==> src/rtl/wr_port_arbiter.sv <==
// Round-robin arbiter sharing one async-FIFO write port among NREQ valid/ready requesters.
// Grants one requester per burst of up to MAXBURST words and honours wfull.
module wr_port_arbiter #(
  parameter int unsigned NREQ     = 4,
  parameter int unsigned DW       = 8,
  parameter int unsigned MAXBURST = 4
) (
  input  logic               wclk,
  input  logic               wrst_n,
  input  logic [NREQ-1:0]    req_valid,
  input  logic [NREQ*DW-1:0] req_data,
  output logic [NREQ-1:0]    req_ready,
  output logic [NREQ-1:0]    gnt,
  input  logic               wfull,
  output logic               winc,
  output logic [DW-1:0]      wdata,
  output logic               busy
);

  localparam int unsigned PtrW = (NREQ > 1) ? $clog2(NREQ) : 1;
  localparam int unsigned CntW = $clog2(MAXBURST) + 1;
  localparam logic [CntW-1:0] CntLast = CntW'(MAXBURST - 1);
  localparam logic [PtrW-1:0] PtrLast = PtrW'(NREQ - 1);

  localparam logic StIdle  = 1'b0;
  localparam logic StBurst = 1'b1;

  logic            state_q, state_d;
  logic [NREQ-1:0] gnt_q, gnt_d;
  logic [PtrW-1:0] ptr_q, ptr_d;
  logic [CntW-1:0] cnt_q, cnt_d;

  logic [PtrW-1:0] gidx;
  logic [PtrW-1:0] sel;
  logic            g_valid;

  always_comb begin
    gidx = '0;
    for (int unsigned i = 0; i < NREQ; i++) begin
      if (gnt_q[i]) gidx = PtrW'(i);
    end
  end

  // First valid requester scanning from ptr upward with wrap.
  always_comb begin
    logic found;
    found = 1'b0;
    sel   = '0;
    for (int unsigned k = 0; k < NREQ; k++) begin
      int unsigned idx;
      idx = (32'(ptr_q) + k) % NREQ;
      if (!found && req_valid[idx]) begin
        sel   = PtrW'(idx);
        found = 1'b1;
      end
    end
  end

  // gnt_q is all-zero in idle, so these outputs fall to zero there without extra gating.
  always_comb begin
    g_valid   = |(gnt_q & req_valid);
    req_ready = wfull ? '0 : gnt_q;
    winc      = g_valid & ~wfull;
    wdata     = '0;
    for (int unsigned i = 0; i < NREQ; i++) begin
      if (gnt_q[i]) wdata = wdata | req_data[i*DW +: DW];
    end
  end

  always_comb begin
    state_d = state_q;
    gnt_d   = gnt_q;
    ptr_d   = ptr_q;
    cnt_d   = cnt_q;
    case (state_q)
      StIdle: begin
        if (|req_valid) begin
          state_d    = StBurst;
          gnt_d      = '0;
          gnt_d[sel] = 1'b1;
          cnt_d      = '0;
        end
      end
      StBurst: begin
        // Release wins over a stall; a stall alone never ends the burst.
        if (!g_valid || (winc && cnt_q == CntLast)) begin
          state_d = StIdle;
          gnt_d   = '0;
          cnt_d   = '0;
          ptr_d   = (gidx == PtrLast) ? '0 : gidx + PtrW'(1);
        end else if (winc) begin
          cnt_d = cnt_q + CntW'(1);
        end
      end
      default: begin
        state_d = StIdle;
        gnt_d   = '0;
        cnt_d   = '0;
      end
    endcase
  end

  always_ff @(posedge wclk or negedge wrst_n) begin
    if (!wrst_n) begin
      state_q <= StIdle;
      gnt_q   <= '0;
      ptr_q   <= '0;
      cnt_q   <= '0;
    end else begin
      state_q <= state_d;
      gnt_q   <= gnt_d;
      ptr_q   <= ptr_d;
      cnt_q   <= cnt_d;
    end
  end

  assign gnt  = gnt_q;
  assign busy = (state_q == StBurst);

endmodule

==> config.mk <==
export PLATFORM = asap7
export DESIGN_NAME = wr_port_arbiter
export DESIGN_NICKNAME = d
export VERILOG_FILES = /design/src/rtl/wr_port_arbiter.sv
export SDC_FILE = /design/constraint.sdc
export NUM_CORES = 1
export LEC_CHECK = 0
export BUFFER_PORTS_ARGS = -buffer_cell BUFx2_ASAP7_75t_R
export CORE_UTILIZATION = 48
export CORNER = TC
export CTS_CLUSTER_SIZE = 24
export DETAILED_ROUTE_END_ITERATION = 10
export GPL_TIMING_DRIVEN = 0
export PLACE_DENSITY = 0.86
export SYNTH_ARGS = -nofsm -noshare
export SYNTH_HDL_FRONTEND = slang
export SYNTH_SLANG_ARGS = --single-unit
export TNS_END_PERCENT = 1
==> constraint.sdc <==
# times in ps, capacitances in fF
create_clock -name wclk -period 629 [get_ports wclk]
set_input_delay 62.9 -clock wclk [delete_from_list [all_inputs] [get_ports wclk]]
set_output_delay 62.9 -clock wclk [all_outputs]
set_load 2 [all_outputs]
==> results of run 1 <==
## synth_stat cells (all sizes together), types with 2 or more instances
library cell,instances,area (um2)
AO22,15,1.97
INV,12,0.525
DFFASRHQN,10,3.79
AO221,8,1.17
BUF,7,0.525
NOR2,6,0.525
AO21,5,0.437
OA21,5,0.510
AOI22,3,0.437
OA211,3,0.350
OAI21,3,0.350
OR2,3,0.262
OR3,3,0.262
AND2,2,0.175
AND3,2,0.175
AO32,2,0.233
## layer usage
metal | GRT usage, % | part of all wire, %
M3 | 17.5 | 49
M6 | 0 | 0
M5 | 6.55 | 14
M4 | 1.94 | 7.8
M2 | 16.1 | 29
M7 | 0 | 0
## cells in the final DEF, fill, tap and decap left out
cell type	n
BUFx2	63
AO22x1	15
INVx1	12
DFFASRHQNx1	10
TIEHIx1	10
AO221x1	8
NOR2x1	6
OA21x2	5
AO21x1	5
OR2x2	3
OR3x1	3
OA211x2	3
OAI21x1	3
AOI22x1	3
AND2x2	2
AO32x1	2
AND3x1	2
BUFx3	1
OR4x1	1
AOI21x1	1
OA22x2	1
BUFx8	1
## sequential cells by signal, indices dropped and copies added, names as in the netlist
signal / flops
cnt_q: 3
busy: 1
gnt: 4
ptr_q: 2
## through the flow
stage	total power, mW	setup slack [ps]	cells	hold WS, ps
2_1_floorplan	0.112	393	102	41.7
3_3_place_gp	0.142	373	192	65.6
3_5_place_dp	0.144	369	192	65.8
4_1_cts	0.161	322	196	16.8
5_1_grt	0.167	312	196	16.4
6_report	0.161	321	196	16.6
## cell type report
type	instances	area (um2)
timing repair buffer	54	3.94
tie	10	0.437
multi-input combinational	63	7.22
fill	138	6.27
tap	36	1.05
sequential	10	3.79
clock buffer	4	0.394
buffer	7	0.525
inverter	12	0.525
## kinds of logic (layout without fill, tap and decap cells)
family                 count (synthesis)  count (layout)  synth area share (%)
AO/OA/AOI/OAI                         46              46                  47.2
AND/OR/NAND/NOR                       17              17                  12.4
flip-flops                            10              10                  31.3
buffers and inverters                 19              77                  8.67
other                                  1              10                 0.361
## power by group
group	total (mW)	switching (mW)	internal (mW)
clock	0.0170	0.00689	0.0102
sequential	0.0330	0.00695	0.0260
combinational	0.111	0.0541	0.0564
## critical path, stage by stage, from the launching register on
cell,delay (ps)
DFFASRHQNx1,68
INVx1,19
BUFx2,33
AO22x1,31
AO221x1,30
BUFx2,22
## worst paths after layout
check / cells after the start / end
setup / recovery: 5 / wdata[5]
hold / removal: 1 / busy
setup reg to reg: 5 / gnt[0]
hold reg to reg: 2 / cnt_q[2]
max in group asynchronous: 1 / gnt[3]
min in group wclk: 2 / cnt_q[2]
==> qor.yml, run 1 <==
outcome: "finished, final reports clean"
fin_crit_sh_pct: 48.9
htreeDepth: 1
cts_hold_buffers: 0
wl_m3_um: 163
fp.coreArea_um2: 24.1
rsz0062_at_grt: "no"
min_period_ps: 308
cts_buffers: 3
grt_pass1_wl_um: 550
critPathMaxFanout: 10
die-area_um2: 49.3
final.setup.tns_ps: 0
relSlewSlack_pct: 82.1
path_clk_slew_ps: 21
grt_usage_pct: 8.55
yosysSeqAreaShare_pct: 31.3
gp_congestion: 0.495
synth-main-ff-cell: "DFFASRHQNx1"
worst_ep_required_time_ps: 566
port_buffers: 54
start_util_pct: 50.1
fin_area_um2: 17.9
drt_iter0_drc: 32
syn_inst: 93
wl_um: 334
post-dp-hpwl_um: 284
hold_path_class: "in -> async"
area_delta_synth_final_pct: 47.7
placed_cell_area_um2: 17.5
fin_util_pct: 74.0
post_route_cells_drive_above_1_share_pct: 49.4
synth.ff_latch_count: 10
grt_pass1_vias: 1298
p_per_area_nw_per_um2: 8980
clk_latency_ps: 41
ant_nets: 0
cts_tree: "done"
critPathLaunchType: "flop"
leakage_nw: 12.9
irDropWorstVdd_mv: 3.35
async_flop_share_pct: 100
syn_area_um2: 12.1
hold_viol_final: 0
cp.arrival_ps: 245
wl_m2_um: 96
worstMarginPinSlew_ps: 57.2
setup_viol: 0
vias: 1284
grt-ovfl-total: 0
num_rows: 18
setup.worst_path.start: "gnt[3]"
cts_sinks: 10
grt_max_degree: 11
clockBufferDepth: 2
r2r-start: "cnt_q[0]"
wl_m4_um: 26
synthesis.area_per_instance_um2: 0.130
viasPerCell: 6.55
nets: 200
post_cts.repair.setup_buffers: 0
drcViolationCount: 0
yosysUniqueCellTypes: 21
wire_per_inst_um: 1.70
rrSetupSlack_ps: 381
cts_root_buffer: "BUFx2"
cap_viol_max_count: 0
ctsResizeCount: 0
timing.fmax_ghz: 3.25
die_y_um: 7.02
slew_viol_final: 0
dr.pass1.iters: 4
end_kind: "output port"
yosys_warnings: 1
die_w_um: 7.02
crit_type: "reg -> out"
clock_skew_ps: 2.80
io_pins: 57
diodes: 0
(Power assumes the default switching activity.)
==> inputs of run 2 (changes only) <==
CORE_UTILIZATION = 45   (was 48)
PLACE_DENSITY = 0.81   (was 0.86)
clock period = 310 ps   (was 629 ps; I/O delays follow)
==> run 2 against run 1 <==
Global-route usage down 0.33 points. Register-to-register slack worse by 310 ps. Routed wire length up 3.3%. Clock power up 33%. Clock skew up 0.24 ps. Worst hold slack worse by 13 ps. Sequential share of layout area up 0.12 points. Critical path depth unchanged. Combinational power up 100%. Die area up 4.7%. Sequential power up 100%. Worst setup slack worse by 290 ps. Critical endpoint is now wdata[4]. Highest routed layer unchanged.
==> qor.yml, run 2 (synthesis gave the netlist of run 1 again) <==
outcome: "finished, final reports clean"
r2r_cells: 5  # unchanged
rsz0062_at_grt: "no"
die-area_um2: 51.6  # +4.7%
hold_viol_final: 0  # unchanged
gp_congestion: 0.483  # -2.5%
post-dp-hpwl_um: 301  # +5.8%
clockBufferDepth: 2  # unchanged
switching_share_pct: 43.6  # +1.2 points
wl_m3_um: 163  # unchanged
end_kind: "output port"
fin_util_pct: 71.3  # -2.7 points
path_clk_slew_ps: 20  # about the same
drcViolationCount: 0  # unchanged
drt_iter0_drc: 19  # -41%
leakage_nw: 12.7  # -1.3%
grt_pass1_wl_um: 537  # -2.4%
die_w_um: 7.19  # +2.3%
fp.coreArea_um2: 24.9  # +3.3%
cts_buffers: 3  # unchanged
grt_usage_pct: 8.22  # -0.33 points
p_per_area_nw_per_um2: 17700  # +97%
grt_pass1_vias: 1259  # -3.0%
timing.fmax_ghz: 3.63
ant_nets: 0  # unchanged
crit_type: "reg -> out"
start_util_pct: 48.5  # -1.6 points
switchingPower_mw: 0.137  # +100%
wl_um: 345  # +3.3%
layout_commonest_cell: "BUFx2"
clock_skew_ps: 3.04  # +0.244 ps
io_pins: 57  # unchanged
relSlewSlack_pct: 82.4  # +0.22 points
largest_reg_flops: 4  # unchanged
die_y_um: 7.19  # +2.3%
irDropWorstVdd_mv: 7.17  # +110%
cts_tree: "done"
cts_sinks: 10  # unchanged
grt-ovfl-total: 0  # unchanged
diodes: 0  # unchanged
wl_m2_um: 100  # +4.2%
crit_family: "buffers and inverters"
cap_viol_max_count: 0  # unchanged
wire_per_inst_um: 1.76  # +3.3%
worstMarginPinSlew_ps: 56.5  # -0.712 ps
final.setup.tns_ps: 0  # unchanged
nets: 201  # +0.50%
fin_crit_sh_pct: 88.9
setup_viol: 0  # unchanged
reg2reg_to: "gnt[2]"
htreeDepth: 1  # unchanged
post_route_cells_drive_above_1_share_pct: 49.4  # unchanged
cp_common_cell: "BUFx2"
cpPeakStageDelay_ps: 70  # +2 ps
worst_ep_required_time_ps: 279  # -287 ps
cts_root_buffer: "BUFx2"
slew_viol_final: 0  # unchanged
critPathBufInv: 3  # unchanged
port_buffers: 54  # unchanged
viasPerCell: 6.51  # -0.70%
clk_latency_ps: 39  # about the same
path_cells: "INVx1 > BUFx2 > AO22x1 > AO221x1 > BUFx2"
dr.pass1.iters: 4  # unchanged
area_delta_synth_final_pct: 46.9
wl_m4_um: 35  # +35%
rrSetupSlack_ps: 66  # -314 ps
num_rows: 18  # unchanged
critPathLaunchType: "flop"
cp.arrival_ps: 245  # about the same
seqPwrFrac_pct: 21.4  # +0.9 points
crit_slowest_cell: "DFFASRHQNx1"
hold_path_class: "in -> async"
grt_max_degree: 11  # unchanged
min_period_ps: 276
vias: 1275  # -0.70%
p_int_mw: 0.177  # +92%
combPwrFrac_pct: 71.4  # +2.5 points
final_cell_mix: "64 x BUFx2, 15 x AO22x1, 12 x INVx1"
clkPwrFrac_pct: 7.2  # -3.4 points
critPathMaxFanout: 10  # unchanged
r2r-start: "cnt_q[0]"
run 2: cell count changes in the layout (fill, tap and decap cells not counted):
cell	delta
BUFx8	-1
BUFx2	+1
run 2: worst reg2reg max path: stages, from the launching register on:
cell and delay (ps):
DFFASRHQNx1 70, OR2x2 31, OR3x1 32, OA211x2 45
OR2x2 31, AO32x1 32
run 2: power by group through the flow:
stage	clock network (mW)	logic, mW	registers (mW)
floorplan	0	0.161	0.0659
global placement	0	0.222	0.0680
detailed placement	0	0.224	0.0683
CTS	0.0225	0.225	0.0674
global route	0.0236	0.234	0.0686
finish	0.0226	0.224	0.0674
run 2: metrics by stage:
stage | instances | cell area [um2] | power [mW] | hold WS, ps | setup slack (ps)
2_1_floorplan | 102 | 12.5 | 0.227 | 9.84 | 79.9
3_3_place_gp | 192 | 17.5 | 0.290 | 33.9 | 72.4
5_1_grt | 196 | 17.8 | 0.326 | 4.04 | 28.1
6_report | 196 | 17.8 | 0.314 | 3.86 | 34.3
3_5_place_dp | 192 | 17.5 | 0.293 | 34.8 | 69.8
4_1_cts | 196 | 17.8 | 0.315 | 3.29 | 36.0
run 2: cell type report:
| class | count | area (um2) |
|---|---|---|
| Buffer | 7 | 0.525 |
| Fill cell | 167 | 7.16 |
| Tap cell | 36 | 1.05 |
| Inverter | 12 | 0.525 |
| Sequential cell | 10 | 3.79 |
| Timing Repair Buffer | 55 | 4.01 |
| Clock buffer | 3 | 0.219 |
| Tie cell | 10 | 0.437 |
| Multi-Input combinational cell | 63 | 7.22 |
run 2: worst max-delay path by stage:
stage | startpoint | end | slack [ps] | depth (start not counted)
floorplan | cnt_q[0] | gnt[0] | 80 | 5
global placement | cnt_q[0] | gnt[0] | 72 | 5
detailed placement | cnt_q[0] | gnt[2] | 70 | 5
CTS | gnt[2] | wdata[1] | 36 | 5
global route | gnt[3] | wdata[2] | 28 | 5
finish | gnt[2] | wdata[4] | 34 | 5
run 2: metal layers:
| layer | vias up | track usage [%] | part of all wire [%] |
|---|---|---|---|
| M1 | 478 | - | - |
| M2 | 617 | 15.5 | 29 |
| M3 | 129 | 17.1 | 47 |
| M4 | 51 | 1.80 | 10 |
| M5 | 0 | 5.78 | 13 |
| M6 | 0 | 0 | 0 |
| M7 | - | 0 | 0 |
run 2: timing repair:
| action | in CTS | in global routing |
|---|---|---|
| hold endpoints to repair | 10 | 0 |
| setup buffers | 0 | 0 |
| resized for setup | 0 | 0 |
| hold buffers | 1 | 0 |
==> inputs of run 3 (changes only) <==
CORE_ASPECT_RATIO = 1.2   (was not set)
==> run 3 against run 2 <==
Routed wire length increased by 4.9%. Sequential share of layout area decreased by 0.14 points. Worst setup slack got worse by 1.2 ps. Critical path depth unchanged. Power increased by 0.40%. Sequential power about the same. Count of clock-buffer cells in the layout unchanged.
==> qor.yml, run 3 (synthesis gave the netlist of run 1 again) <==
outcome: "finished, final reports clean"
port_buffers: 54  # unchanged
placed_cell_area_um2: 17.6  # +0.67%
ctsResizeCount: 0  # unchanged
largest_reg_flops: 4  # unchanged
clkPwrFrac_pct: 7.0  # -0.2 points
cts_tree: "done"
critPathLaunchType: "flop"
crit_type: "reg -> out"
die-area_um2: 51.7  # +0.17%
end_kind: "output port"
viasPerCell: 6.41  # -1.5%
final_cell_mix: "64 x BUFx2, 15 x AO22x1, 12 x INVx1"
grt_usage_pct: 8.65  # +0.43 points
num_rows: 20  # +2
dr.pass1.iters: 4  # unchanged
hold_viol_final: 0  # unchanged
hold_path_class: "in -> async"
grt-ovfl-total: 0  # unchanged
switching_share_pct: 43.8  # +0.21 points
irDropWorstVdd_mv: 7.18  # +0.13%
post_route_cells_drive_above_1_share_pct: 49.4  # unchanged
grt_max_degree: 11  # unchanged
cts_root_buffer: "BUFx2"
post-dp-hpwl_um: 305  # +1.3%
fin_crit_sh_pct: 89.3  # +0.38 points
fin_area_um2: 17.9  # +0.66%
switchingPower_mw: 0.138  # +0.88%
setup_viol: 0  # unchanged
leakage_nw: 12.7  # unchanged
clock_skew_ps: 2.11  # -0.933 ps
combPwrFrac_pct: 71.6  # +0.2 points
wl_um: 362  # +4.9%
drt_iter0_drc: 35  # +16
clk_latency_ps: 39  # about the same
wire_per_inst_um: 1.81  # +2.8%
setup.worst_path.start: "gnt[2]"
gp_congestion: 0.492  # +1.9%
min_period_ps: 277  # +1.18 ps
r2r-start: "cnt_q[0]"
seqPwrFrac_pct: 21.4  # about the same
fill_cells: 154  # -7.8%
p_per_area_nw_per_um2: 17600  # -0.26%
start_util_pct: 47.7  # -0.84 points
die_y_um: 7.68  # +6.9%
worst_ep_required_time_ps: 279  # about the same
layout_commonest_cell: "BUFx2"
clockBufferDepth: 2  # unchanged
worstMarginPinSlew_ps: 58.7  # +2.27 ps
vias: 1282  # +0.55%
cts_buffers: 3  # unchanged
grt_pass1_vias: 1298  # +3.1%
post-place-ws_ps: 68.7  # -1.01 ps
diodes: 0  # unchanged
io_pins: 57  # unchanged
cap_viol_max_count: 0  # unchanged
relSlewSlack_pct: 81.6  # -0.71 points
final.setup.tns_ps: 0  # unchanged
p_int_mw: 0.177  # about the same
htreeDepth: 1  # unchanged
timing.fmax_ghz: 3.61  # -0.43%
slew_viol_final: 0  # unchanged
fp.coreArea_um2: 25.4  # +1.8%
critPathMaxFanout: 10  # unchanged
path_clk_slew_ps: 18  # -2 ps
die_w_um: 6.73  # -6.3%
nets: 201  # unchanged
drcViolationCount: 0  # unchanged
grt_pass1_wl_um: 552  # +2.8%
cp.arrival_ps: 246  # about the same
power_mw: 0.316  # +0.40%
area_delta_synth_final_pct: 47.8
ant_nets: 0  # unchanged
setup_slack_ps: 33.1  # -1.18 ps
rsz0062_at_grt: "no"
cts_sinks: 10  # unchanged
## run 3: repair_timing
| action | 4_1_cts | 5_1_grt |
|---|---|---|
| hold buffers | 1 | 0 |
| setup buffers | 0 | 0 |
| hold endpoints to repair | 10 | 0 |
## run 3: stage by stage
stage | std cells | hold WS [ps] | util [%]
finish | 200 | 4.77 | 70.5
CTS | 200 | 3.57 | 70.5
floorplan | 102 | 9.84 | -
global route | 200 | 3.60 | 70.5
global placement | 196 | 33.7 | 69.4
detailed placement | 196 | 34.3 | 69.4
## run 3: final timing paths
check / end / slack, ps / cells past startpoint
max: wdata[6] / 33 / 5
min: ptr_q[0] / 5 / 2
max reg2reg: gnt[2] / 64 / 5
min reg2reg: cnt_q[2] / 65 / 2
max in group asynchronous: gnt[1] / 290 / 2
min in group wclk: gnt[3] / 41 / 4
## run 3: power by group through the flow
stage / Clock (mW) / Combinational [mW] / Sequential, mW
after detailed placement: 0 / 0.225 / 0.0682
final: 0.0221 / 0.226 / 0.0674
after global routing: 0.0235 / 0.236 / 0.0684
after floorplan: 0 / 0.161 / 0.0659
after CTS: 0.0224 / 0.227 / 0.0674
after global placement: 0 / 0.222 / 0.0677
## run 3: routing by layer
metal  wire (um)  vias to the layer above  GRT usage, %
M3           175                      107          17.5
M5            57                        0          7.46
M1             -                      478             -
M4            33                       53          2.46
M7             0                        -             0
M6             0                        0             0
M2            96                      644          15.1
## run 3: layout make-up
type	instances	area (um2)	area share [%]
Clock buffer	3	0.219	1.22
Tap cell	40	1.17	6.52
Inverter	12	0.525	2.93
Tie cell	10	0.437	2.44
Sequential cell	10	3.79	21.2
Multi-Input combinational cell	63	7.22	40.3
Timing Repair Buffer	55	4.01	22.4
Buffer	7	0.525	2.93
## run 3: worst max-delay path: stages (launching register included)
cell,delay [ps]
DFFASRHQNx1,68
INVx1,19
BUFx2,33
AO22x1,30
AO221x1,32
BUFx2,24
